`src/rtl/ecg_pkg.sv`:
```
// Shared ECG pipeline constants and types.
// Used by the R-peak detector and the apnea detector.
package ecg_pkg;

  localparam int SAMPLE_RATE_HZ = 100;
  localparam int RR_W           = 16;
  localparam int REFRACTORY_DEF = 20;
  localparam int RR_MAX_DEF     = 300;

  typedef enum logic [1:0] {
    SEARCH,
    TRACK,
    REFRACT
  } rpk_state_e;

  function automatic logic [15:0] floor_u16(
    input logic [15:0] v,
    input logic [15:0] lo
  );
    return (v < lo) ? lo : v;
  endfunction

endpackage

```
`src/rtl/ecg_slope_feature.sv`:
```
// Slope feature: |x[n] - x[n-2]|, saturated to 16 bits unsigned.
// Delay line advances only on sample_en.
module ecg_slope_feature
  import ecg_pkg::*;
#(
  parameter int DATA_W = 16
) (
  input  logic                     clk,
  input  logic                     rst,
  input  logic                     sample_en_i,
  input  logic signed [DATA_W-1:0] ecg_i,
  output logic [15:0]              f_o
);

  localparam int MW = (DATA_W + 1 > 16) ? DATA_W + 1 : 16;

  logic signed [DATA_W-1:0] x1_q;
  logic signed [DATA_W-1:0] x2_q;
  logic signed [DATA_W:0]   diff;
  logic [DATA_W:0]          mag;
  logic [MW-1:0]            mag_w;

  assign diff = $signed({ecg_i[DATA_W-1], ecg_i})
              - $signed({x2_q[DATA_W-1], x2_q});

  assign mag   = diff[DATA_W] ? $unsigned(-diff) : $unsigned(diff);
  assign mag_w = MW'(mag);

  assign f_o = (mag_w > MW'(16'hFFFF)) ? 16'hFFFF : mag_w[15:0];

  always_ff @(posedge clk or posedge rst) begin
    if (rst) begin
      x1_q <= '0;
      x2_q <= '0;
    end else if (sample_en_i) begin
      x2_q <= x1_q;
      x1_q <= ecg_i;
    end
  end

endmodule

```
`src/rtl/r_peak_detector.sv`:
```
// QRS peak detector: adaptive threshold, refractory blanking,
// RR interval counter and no-beat timeout.
module r_peak_detector
  import ecg_pkg::*;
#(
  parameter int DATA_W      = 16,
  parameter int REFRACTORY  = REFRACTORY_DEF,
  parameter int MAX_TRACK   = 10,
  parameter int RR_MAX      = RR_MAX_DEF,
  parameter int INIT_THRESH = 512,
  parameter int MIN_THRESH  = 64
) (
  input  logic                     clk,
  input  logic                     rst,
  input  logic                     sample_en,
  input  logic signed [DATA_W-1:0] ecg_in,
  output logic                     r_peak,
  output logic [RR_W-1:0]          rr_value,
  output logic                     no_beat,
  output logic [15:0]              threshold
);

  localparam int TRK_W = $clog2(MAX_TRACK + 1);
  localparam int REF_W = $clog2(REFRACTORY + 1);

  localparam logic [15:0]     MIN_T  = 16'(MIN_THRESH);
  localparam logic [RR_W-1:0] RR_TOP = RR_W'(RR_MAX);

  logic [15:0] f;

  rpk_state_e      state_q, state_d;
  logic [15:0]     pk_q, pk_d;
  logic [TRK_W-1:0] trk_q, trk_d;
  logic [REF_W-1:0] ref_q, ref_d;
  logic [16:0]     spk_q, spk_d;
  logic [15:0]     thr_q, thr_d;
  logic [RR_W-1:0] rr_q, rr_d;
  logic [RR_W-1:0] rrv_q, rrv_d;
  logic            primed_q, primed_d;
  logic            pend_q, pend_d;
  logic            nobeat_q, nobeat_d;
  logic            tout_q, tout_d;

  logic [15:0]     pk_max;
  logic [16:0]     spk_decl;
  logic [15:0]     thr_decl;
  logic [15:0]     thr_half;
  logic [RR_W:0]   rr_p1;
  logic [RR_W-1:0] rr_inc;
  logic            decl;

  ecg_slope_feature #(
    .DATA_W(DATA_W)
  ) u_slope (
    .clk        (clk),
    .rst        (rst),
    .sample_en_i(sample_en),
    .ecg_i      (ecg_in),
    .f_o        (f)
  );

  assign pk_max = (f > pk_q) ? f : pk_q;

  // Leaky peak average: spk += (pk - spk) / 8
  assign spk_decl = spk_q
                  - {3'b000, spk_q[16:3]}
                  + {4'b0000, pk_max[15:3]};

  assign thr_decl = floor_u16(spk_decl[16:1], MIN_T);
  assign thr_half = floor_u16({1'b0, thr_q[15:1]}, MIN_T);

  assign rr_p1  = {1'b0, rr_q} + 1'b1;
  assign rr_inc = (rr_p1 >= {1'b0, RR_TOP}) ? RR_TOP
                                            : rr_p1[RR_W-1:0];

  always_comb begin
    state_d  = state_q;
    pk_d     = pk_q;
    trk_d    = trk_q;
    ref_d    = ref_q;
    spk_d    = spk_q;
    thr_d    = thr_q;
    rr_d     = rr_q;
    rrv_d    = rrv_q;
    primed_d = primed_q;
    pend_d   = pend_q;
    nobeat_d = nobeat_q;
    tout_d   = tout_q;
    decl     = 1'b0;

    if (sample_en) begin
      pend_d = 1'b0;

      unique case (state_q)
        SEARCH: begin
          if (f >= thr_q) begin
            state_d = TRACK;
            pk_d    = f;
            trk_d   = TRK_W'(1);
          end
        end
        TRACK: begin
          pk_d = pk_max;
          if (f < (pk_q >> 1) ||
              trk_q == TRK_W'(MAX_TRACK)) begin
            decl = 1'b1;
          end else begin
            trk_d = trk_q + 1'b1;
          end
        end
        REFRACT: begin
          if (ref_q == REF_W'(REFRACTORY - 1)) begin
            state_d = SEARCH;
            ref_d   = '0;
          end else begin
            ref_d = ref_q + 1'b1;
          end
        end
        default: state_d = SEARCH;
      endcase

      if (decl) begin
        spk_d    = spk_decl;
        thr_d    = thr_decl;
        state_d  = REFRACT;
        ref_d    = '0;
        rr_d     = '0;
        nobeat_d = 1'b0;
        tout_d   = 1'b0;
        if (primed_q) begin
          rrv_d  = rr_inc;
          pend_d = 1'b1;
        end else begin
          primed_d = 1'b1;
        end
      end else begin
        rr_d = rr_inc;
        if (rr_inc == RR_TOP) begin
          nobeat_d = 1'b1;
        end
        // Relax threshold once per silent stretch
        if (rr_inc == RR_TOP && state_q == SEARCH &&
            !tout_q) begin
          thr_d  = thr_half;
          spk_d  = {1'b0, thr_q};
          tout_d = 1'b1;
        end
      end
    end
  end

  always_ff @(posedge clk or posedge rst) begin
    if (rst) begin
      state_q  <= SEARCH;
      pk_q     <= '0;
      trk_q    <= '0;
      ref_q    <= '0;
      spk_q    <= 17'(2 * INIT_THRESH);
      thr_q    <= 16'(INIT_THRESH);
      rr_q     <= '0;
      rrv_q    <= '0;
      primed_q <= 1'b0;
      pend_q   <= 1'b0;
      nobeat_q <= 1'b0;
      tout_q   <= 1'b0;
    end else begin
      state_q  <= state_d;
      pk_q     <= pk_d;
      trk_q    <= trk_d;
      ref_q    <= ref_d;
      spk_q    <= spk_d;
      thr_q    <= thr_d;
      rr_q     <= rr_d;
      rrv_q    <= rrv_d;
      primed_q <= primed_d;
      pend_q   <= pend_d;
      nobeat_q <= nobeat_d;
      tout_q   <= tout_d;
    end
  end

  assign r_peak    = pend_q & sample_en;
  assign rr_value  = rrv_q;
  assign no_beat   = nobeat_q;
  assign threshold = thr_q;

endmodule

```
`config.mk`:
```
export PLATFORM = asap7
export DESIGN_NAME = r_peak_detector
export DESIGN_NICKNAME = d
export VERILOG_FILES = /design/src/rtl/ecg_pkg.sv /design/src/rtl/ecg_slope_feature.sv /design/src/rtl/r_peak_detector.sv
export SDC_FILE = /design/constraint.sdc
export NUM_CORES = 1
export LEC_CHECK = 0
export BUFFER_PORTS_ARGS = -buffer_cell BUFx3_ASAP7_75t_R
export CORE_MARGIN = 0.5
export CORE_UTILIZATION = 45
export CORNER = WC
export CTS_CLUSTER_SIZE = 12
export DETAILED_ROUTE_END_ITERATION = 6
export SLEW_MARGIN = 20
export SYNTH_ARGS = -nofsm -noshare
export SYNTH_HDL_FRONTEND = slang
export SYNTH_HIERARCHICAL = 1
export SYNTH_MINIMUM_KEEP_SIZE = 0
export SYNTH_SLANG_ARGS = --single-unit
```
`constraint.sdc`:
```
# times in ps, capacitances in fF
create_clock -name clk -period 4010 [get_ports clk]
set_clock_uncertainty 5 [all_clocks]
set_input_delay 200.5 -clock clk [delete_from_list [all_inputs] [get_ports clk]]
set_output_delay 200.5 -clock clk [all_outputs]
set_load 0.5 [all_outputs]
```
==> impl_metrics.tcl, run 1 <==
set metrics [dict create \
    run_status "completed" \
    rows 63 \
    hold_viol_final 0 \
    synth_seq_area_share_pct 29.8 \
    syn_area_sq_um 134 \
    cp_max_fo 25 \
    postCtsHoldBufs 0 \
    syn_area_per_cell_sq_um 0.133 \
    fmaxAchievable_ghz 0.517 \
    end_kind "register" \
    ios 53 \
    gp_congestion 0.552 \
    hpwlAfterDp_um 1850 \
    grt_max_degree 42 \
    clock_tree.root_cell "BUFx4" \
    core_area_sq_um 292 \
    hold_path_class "reg -> reg" \
    final_core_util_pct 48.7 \
    drive_above_1_share_pct 36.5 \
    design_area_sq_um 142 \
    yosys_warnings 33 \
    arrival_ps 2027 \
    cts_sinks 105 \
    synth-seq-cells 105 \
    cts.htree.levels 3 \
    worstSetupStartpointType "register" \
    synthCells 1003 \
    route.detailed.drc 0 \
    crit_required_ps 4104 \
    clk_latency_ps 103 \
    maxCapViolCount 0 \
    dieArea_sq_um 332 \
    grt_remaining_overflow 0 \
    drt_first_iter_violations 260 \
    die_y_um 18.2 \
    die_w_um 18.2 \
    period_share_pct 48.2 \
    maxSlewViolCount 0 \
    period_needed_ps 1933 \
    detail-route-antenna-nets 0 \
    clk_path_buf_depth 2 \
    numCtsBuffers 9 \
    port_buffers 45 \
    synth_comb_area_leader "compound AO/OA/AOI/OAI gates" \
    vias 9049 \
    drt-total-wl_um 2470 \
    post_cts_resized 0 \
    max_stage_delay_ps 124 \
    routedWlPerCell_um 2.01 \
    path_clk_slew_ps 49 \
    path_buf_inv 3 \
    nNetsFinal 1132 \
    finalSetupViolations 0 \
    worstSetupPathType "reg -> reg" \
    dr.pass1.iters 4 \
    vias_per_cell 7.36 \
    syn_to_final_growth_pct 6.35 \
    synth.distinct_cells 49 \
    grt_usage_pct 9.35 \
    synthAdderAreaFrac_pct 4.94 \
    tightestPinTransition_ps 229 \
    grt_pass1_wl_um 3990 \
    dpl_cell_area_sq_um 140 \
    grt_pass1_vias 8148 \
    crit_slowest_cell "DFFASRHQNx1" \
    crit_family "simple AND/OR/NAND/NOR gates" \
    rsz0062_at_grt "false" \
    synth_xor_area_share_pct 11.1 \
    cts_tree "built" \
    slew_headroom_pct 28.4 \
    synth_compound_area_share_pct 26.5 \
    start_util_pct 45.7 \
    antenna_cells 0 \
    final.setup.tns_ps 0 \
    cts_setup_buffers 0 \
    post_synth_and_or_nand_nor_area_fraction_pct 20.3 \
]
-- kinds of logic (layout without fill, tap and decap cells) --
family	Yosys count	in the layout
compound gates	310	310
simple gates	295	295
buf+inv	156	147
flops	105	105
xor+xnor	92	92
fa+ha+maj	42	42
other cells	3	112
-- state kept, by name, indices dropped and copies added, names as in the netlist --
register / flops
trk_q: 4
tout_q: 1
primed_q: 1
pk_q: 16
u_slope/x2_q: 16
rr_q: 9
spk_q: 17
u_slope/x1_q: 16
no_beat: 1
state_q: 2
threshold: 7
ref_q: 5
pend_q: 1
rr_value: 9
-- area by class of cell --
cell class,instances,area (sq um)
clock buffers,9,0.919
clock inverters,7,0.875
fillers,1584,150
inverters,80,3.56
multi-input cells,739,84.0
flip-flops and latches,105,39.8
well taps,126,3.67
tie cells,112,4.90
repair buffers,51,4.37
-- cells in the final DEF (no fill, tap or decap), types with 5 or more instances in the layout --
cell type and count:
AND2x2 54, AND3x1 28, AND4x1 14, AND5x1 5, AO21x1 71, AO221x1 6, AO22x1 14, AOI211x1 10
AOI21x1 41, AOI22x1 5, BUFx2 6, BUFx3 45, BUFx4 9, DFFASRHQNx1 105, FAx1 15, INVx1 77
MAJx2 27, NAND2x1 79, NOR2x1 35, OA211x2 35, OA21x2 79, OA22x2 10, OAI21x1 20, OAI22x1 5
OR2x2 25, OR3x1 29, OR4x1 10, TIEHIx1 105, TIELOx1 7, XNOR2x2 37, XOR2x1 7, XOR2x2 46
-- worst paths after layout --
kind                            startpoint      endpoint  slack, ps  cells past startpoint
max                        u_slope/x2_q[1]  threshold[1]       2077                     33
min                            rr_value[2]   rr_value[2]         77                      1
max reg2reg                u_slope/x2_q[1]  threshold[1]       2077                     33
min reg2reg                    rr_value[2]   rr_value[2]         77                      1
max in group asynchronous              rst     spk_q[10]       3608                      3
min in group asynchronous              rst      ref_q[3]        131                      2
-- cell usage after synthesis (all sizes together) --
cell / n / share of area [%]
OAI22: 5 / 0.55
AND4: 16 / 1.2
XNOR2: 39 / 4.7
AOI21: 41 / 3.6
MAJ: 27 / 2.7
OA22: 10 / 1.1
TIELO: 1 / 0.033
TIEHI: 2 / 0.065
AO211: 2 / 0.35
AO31: 1 / 0.17
AND2: 54 / 3.5
INV: 80 / 2.6
XOR2: 53 / 6.4
NAND2: 79 / 5.2
DFFASRHQN: 105 / 30
OA221: 1 / 0.17
NOR2: 35 / 2.3
AO22: 14 / 1.4
AOI22: 5 / 0.55
AND3: 28 / 1.8
NOR3: 2 / 0.24
OA31: 2 / 0.33
OA222: 1 / 0.13
OR2: 28 / 1.9
OA211: 35 / 3.1
FA: 15 / 2.3
AO222: 3 / 0.39
AO21: 71 / 4.6
AOI211: 10 / 1.3
BUF: 76 / 4.6
OR4: 12 / 0.94
NAND3: 1 / 0.12
AO32: 3 / 0.26
AND5: 6 / 0.65
AO221: 7 / 0.76
OAI21: 20 / 1.7
OR5: 5 / 0.45
OA21: 79 / 6.0
OR3: 29 / 1.9
-- worst reg2reg max path: cells and delay by family, from the launching register on --
| kind | cells | stage delay (ps) |
|---|---|---|
| simple gates | 11 | 631 |
| compound gates | 10 | 438 |
| fa+ha+maj | 5 | 314 |
| xor+xnor | 4 | 251 |
| buf+inv | 3 | 167 |
| flops | 1 | 124 |
-- metrics by stage --
| stage | instances | hold WS (ps) | setup WS [ps] |
|---|---|---|---|
| final | 1229 | 77.2 | 2077 |
| after global routing | 1229 | 80.0 | 2006 |
| after CTS | 1229 | 79.0 | 2071 |
| after detailed placement | 1213 | 79.8 | 1982 |
| after global placement | 1213 | 78.5 | 2000 |
| after floorplan | 1112 | 74.1 | 2067 |
-- per-layer routing --
layer,up-vias,GRT usage (%),share of wire (%),wire length [um]
M1,3494,-,-,-
M2,5189,23.0,43,1060
M3,333,19.4,51,1260
M4,33,1.53,4.9,121
M5,0,1.59,1.3,32
M6,0,0,0,0
M7,-,0,0,0
Power of run 1 is left out: the tool's default activity adds up to more than one toggle a clock period on the data nets, which glitch-free logic cannot reach.
==> inputs of run 2 (changes only) <==
--- a/config.mk
+++ b/config.mk
@@ -11,6 +11,7 @@
 export CORNER = WC
 export CTS_CLUSTER_SIZE = 12
 export DETAILED_ROUTE_END_ITERATION = 6
+export PLACE_DENSITY = 0.66
 export SLEW_MARGIN = 20
 export SYNTH_ARGS = -nofsm -noshare
 export SYNTH_HDL_FRONTEND = slang
==> constraint.sdc (replaced) <==
# times in ps, capacitances in fF
create_clock -name clk -period 1620 [get_ports clk]
set_clock_uncertainty 5 [all_clocks]
set_input_delay 81 -clock clk [delete_from_list [all_inputs] [get_ports clk]]
set_output_delay 81 -clock clk [all_outputs]
set_load 0.5 [all_outputs]
==> run 2 against run 1 <==
Effect of this change: sequential cell count is the same; first-iteration DRC count shrank 35%; final area grew 7.7%; the flow now finishes with violations (setup timing); cell count grew 11%; global-route usage grew 0.50 points; routed wire length grew 5.3%; fmax grew 16%; die area is the same; hold slack lost 65 ps.
==> impl_metrics.tcl, run 2 (same netlist as run 1, synthesis figures left out) <==
set metrics [dict create \
    crit_family "simple AND/OR/NAND/NOR gates" \
    port_buffers 45 \
    largest_reg_flops 17 \
    ios 53 \
    crit_required_ps 1715 \
    hold_path_class "in -> async" \
    largest_register "spk_q" \
    maxCapViolCount 0 \
    worstSetupPathType "reg -> reg" \
    ff_latch_area_sq_um 39.8 \
    grt_max_degree 41 \
    max_stage_delay_ps 109 \
    layout_common_cells "BUFx2, DFFASRHQNx1, TIEHIx1" \
    hold_viol_final 0 \
    crit_slowest_cell "DFFASRHQNx1" \
    violations "setup timing" \
    clock_tree.root_cell "BUFx4" \
    grt_remaining_overflow 0 \
    wl_m4_um 164 \
    numCtsBuffers 9 \
    m2_length_um 1050 \
    path_buf_inv 2 \
    run_status "finished, violations left" \
    drive_above_1_share_pct 43.7 \
    grt_pass1_wl_um 4230 \
    nNetsFinal 1268 \
    wl_m3_um 1360 \
    route.detailed.drc 0 \
    dr.pass1.iters 4 \
    vias 9764 \
    gp_congestion 0.563 \
    die_w_um 18.2 \
    cts_sinks 105 \
    worstSetupStartpointType "register" \
    period_share_pct 103 \
    hpwlAfterDp_um 1980 \
    cp_max_fo 7 \
    maxSlewViolCount 0 \
    arrival_ps 1766 \
    start_util_pct 45.7 \
    top_layer "M5" \
    worst_slack_ps -50.9 \
    drt_first_iter_violations 168 \
    core_area_sq_um 292 \
    cts.htree.levels 3 \
    syn_to_final_growth_pct 14.6 \
    clk_latency_ps 105 \
    nFillCells 1601 \
    fmaxAchievable_ghz 0.598 \
    routedWlPerCell_um 1.91 \
    path_clk_slew_ps 52 \
    clk_path_buf_depth 2 \
    grt_pass1_vias 8763 \
    multi_input_area_sq_um 84.1 \
    die_y_um 18.2 \
    final.setup.tns_ps -295 \
    final_common_cell "BUFx2" \
    antenna_cells 0 \
    vias_per_cell 7.15 \
    rows 63 \
    period_needed_ps 1671 \
    slew_headroom_pct 29.5 \
    end_kind "register" \
    grt_usage_pct 9.85 \
    drt-total-wl_um 2600 \
    finalSetupViolations 7 \
    final_core_util_pct 52.4 \
    tightestPinTransition_ps 225 \
    cts_tree "built" \
    dieArea_sq_um 332 \
    rsz0062_at_grt "true" \
    detail-route-antenna-nets 0 \
]
[run 2: area by class of cell]
type,count,area share [%]
Clock buffer,10,0.733
Clock inverter,6,0.828
Inverter,80,2.33
Multi-Input combinational cell,739,54.9
Sequential cell,105,26.0
Tap cell,126,2.40
Tie cell,112,3.20
Timing Repair Buffer,187,9.57
[run 2: through the flow]
stage | hold slack (ps) | area (sq um) | worst slack [ps] | std cells
after floorplan | 74.1 | 139 | -184 | 1112
after global placement | 78.1 | 150 | -48.6 | 1334
after detailed placement | 78.3 | 150 | -63.5 | 1334
after CTS | 0.957 | 153 | -48.4 | 1361
after global routing | 11.1 | 153 | -98.2 | 1365
final | 12.3 | 153 | -50.9 | 1365
[run 2: worst paths after layout]
path	from	end	slack, ps	cells past startpoint
min in group clk	ecg_in[15]	u_slope/x1_q[15]	27	3
setup / recovery	u_slope/x2_q[1]	threshold[3]	-51	32
max in group asynchronous	rst	spk_q[10]	1379	3
hold / removal	rst	ref_q[2]	12	2
setup reg to reg	u_slope/x2_q[1]	threshold[3]	-51	32
hold reg to reg	rr_value[6]	rr_value[6]	77	1
[run 2: what timing repair did]
item	in CTS	in global routing
setup endpoints to repair	7	7
endpoints found under the hold margin	7	1
setup buffers	3	3
pin swaps	9	1
hold buffers	7	1
gates cloned	1	0
resized for setup	2	0
[run 2: layer usage]
metal | global-route usage [%] | up-vias
M7 | 0 | -
M6 | 0 | 0
M5 | 1.24 | 0
M4 | 1.87 | 32
M3 | 21.1 | 393
M2 | 23.5 | 5578
M1 | - | 3761
Power of run 2 is left out for the same reason.
==> inputs of run 3 (changes only) <==
--- a/config.mk
+++ b/config.mk
@@ -6,12 +6,14 @@
 export NUM_CORES = 1
 export LEC_CHECK = 0
 export BUFFER_PORTS_ARGS = -buffer_cell BUFx3_ASAP7_75t_R
+export CELL_PAD_IN_SITES_DETAIL_PLACEMENT = 0
+export CELL_PAD_IN_SITES_GLOBAL_PLACEMENT = 1
 export CORE_MARGIN = 0.5
 export CORE_UTILIZATION = 45
 export CORNER = WC
 export CTS_CLUSTER_SIZE = 12
 export DETAILED_ROUTE_END_ITERATION = 6
-export PLACE_DENSITY = 0.66
+export PLACE_DENSITY_LB_ADDON = 0.1
 export SLEW_MARGIN = 20
 export SYNTH_ARGS = -nofsm -noshare
 export SYNTH_HDL_FRONTEND = slang
==> run 3 against run 2 <==
Effect of this change: the flow still finishes with violations (setup timing); register-to-register slack better by 12 ps; global-route usage up 0.38 points; sequential share of layout area down 0.16 points; final area up 0.62%; clock-buffer cell count up 1; routed wire length up 2.9%; setup slack better by 12 ps; via count up 0.55%; critical path depth unchanged.
==> impl_metrics.tcl, run 3 (same netlist as run 1, synthesis figures left out) <==
set metrics [dict create \
    run_status "finished, violations left" \
    violations "setup timing" \
    grt_usage_pct 10.2 \
    drt_first_iter_violations 220 \
    m2_length_um 1110 \
    r2r-start "u_slope/x2_q[0]" \
    pre_cts_slack_ps -75.8 \
    routedWlPerCell_um 1.94 \
    clock_tree.root_cell "BUFx4" \
    crit_slowest_cell "DFFASRHQNx1" \
    holdPathStages 3 \
    tightestPinTransition_ps 242 \
    grt_util_m4_pct 1.88 \
    design_area_sq_um 154 \
    drive_above_1_share_pct 44.6 \
    rrSetupSlack_ps -39 \
    worstSetupPathType "reg -> reg" \
    grt_use_m2_pct 23.9 \
    die_y_um 18.2 \
    final_common_cell "BUFx2" \
    route.detailed.drc 0 \
    period_share_pct 102 \
    rsz0062_at_grt "true" \
    drt-total-wl_um 2680 \
    dp.cells 1349 \
    dpl_cell_area_sq_um 151 \
    wl_m3_um 1410 \
    largest_reg_flops 17 \
    syn_to_final_growth_pct 15.3 \
    cts_sinks 105 \
    worstHoldStart "ecg_in[15]" \
    cts.htree.levels 3 \
    finalSetupViolations 7 \
    hold_viol_final 0 \
    grt_busiest_layer "M2" \
    start_util_pct 45.7 \
    clk_latency_ps 106 \
    end_kind "register" \
    grt_remaining_overflow 0 \
    rr_endpoint "threshold[1]" \
    rows 63 \
    cts_tree "built" \
    maxCapViolCount 0 \
    crit_required_ps 1716 \
    core_area_sq_um 292 \
    dieArea_sq_um 332 \
    period_needed_ps 1659 \
    hpwlAfterDp_um 2070 \
    worstSetupPathDepth 32 \
    arrival_ps 1755 \
    crit_family "simple AND/OR/NAND/NOR gates" \
    port_buffers 45 \
    worstSetupStartpointType "register" \
    path_buf_inv 1 \
    grt_pass1_vias 8986 \
    grt_pass1_wl_um 4340 \
    gr-usage-m3_pct 21.8 \
    path_clk_slew_ps 46 \
    fmaxAchievable_ghz 0.603 \
    dr.pass1.iters 4 \
    antenna_cells 0 \
    wl_m4_um 122 \
    nNetsFinal 1287 \
    numCtsBuffers 9 \
    r2r_cells 32 \
    die_w_um 18.2 \
    gp_congestion 0.590 \
    final.setup.tns_ps -203 \
    ios 53 \
    cp_max_fo 7 \
    detail-route-antenna-nets 0 \
    layout_common_cells "BUFx2, DFFASRHQNx1, TIEHIx1" \
    max_stage_delay_ps 105 \
    vias_per_cell 7.09 \
    hold_path_class "in -> reg" \
    largest_register "spk_q" \
    slew_headroom_pct 24.5 \
    vias 9818 \
    hold_end "u_slope/x1_q[15]" \
    worst_slack_ps -39.1 \
    grt_max_degree 42 \
    clk_path_buf_depth 2 \
    maxSlewViolCount 0 \
    stdcell_count 1384 \
]
[run 3: changes by cell type in the layout (fill, tap and decap cells not counted), sizes merged]
cell | previous run | this run
CKINVDC | 3 | 0
BUF | 197 | 217
INV | 83 | 85
[run 3: through the flow]
stage / util (%) / hold WS (ps)
2_1_floorplan: - / 74.1
3_3_place_gp: 51.6 / 77.1
3_5_place_dp: 51.6 / 77.8
4_1_cts: 52.5 / 0.189
5_1_grt: 52.7 / 14.2
6_report: 52.7 / 26.1
[run 3: area by class of cell]
class / instances / area (sq um)
Multi-Input combinational cell: 739 / 84.3
Clock buffer: 11 / 1.20
Sequential cell: 105 / 39.8
Tap cell: 126 / 3.67
Clock inverter: 5 / 0.467
Tie cell: 112 / 4.90
Timing Repair Buffer: 206 / 16.2
Inverter: 80 / 3.57
Fill cell: 1674 / 138
[run 3: worst max path at each step]
stage / from / slack (ps) / end
3_3_place_gp: ecg_in[0] / -61 / threshold[1]
3_5_place_dp: ecg_in[0] / -76 / threshold[1]
5_1_grt: u_slope/x2_q[0] / -97 / threshold[3]
6_report: u_slope/x2_q[0] / -39 / threshold[1]
4_1_cts: u_slope/x2_q[0] / -56 / threshold[1]
2_1_floorplan: u_slope/x2_q[0] / -184 / threshold[1]
[run 3: repair_timing]
action / in CTS / in global routing
gates resized for setup: 4 / 0
hold buffers: 7 / 3
pin swaps: 16 / 4
setup endpoints to repair: 7 / 9
setup buffers: 3 / 6
hold endpoints to repair: 10 / 3
gates cloned: 0 / 0
[run 3: per-layer routing]
layer / up-vias / share of wire [%]
M1: 3804 / -
M2: 5634 / 41
M3: 332 / 52
M4: 48 / 4.6
M5: 0 / 1.6
M6: 0 / 0
M7: - / 0
[run 3: worst min-delay path: stages]
cell    delay, ps
BUFx2          24
BUFx3          26
OA21x2         35
Power of run 3 is left out for the same reason.
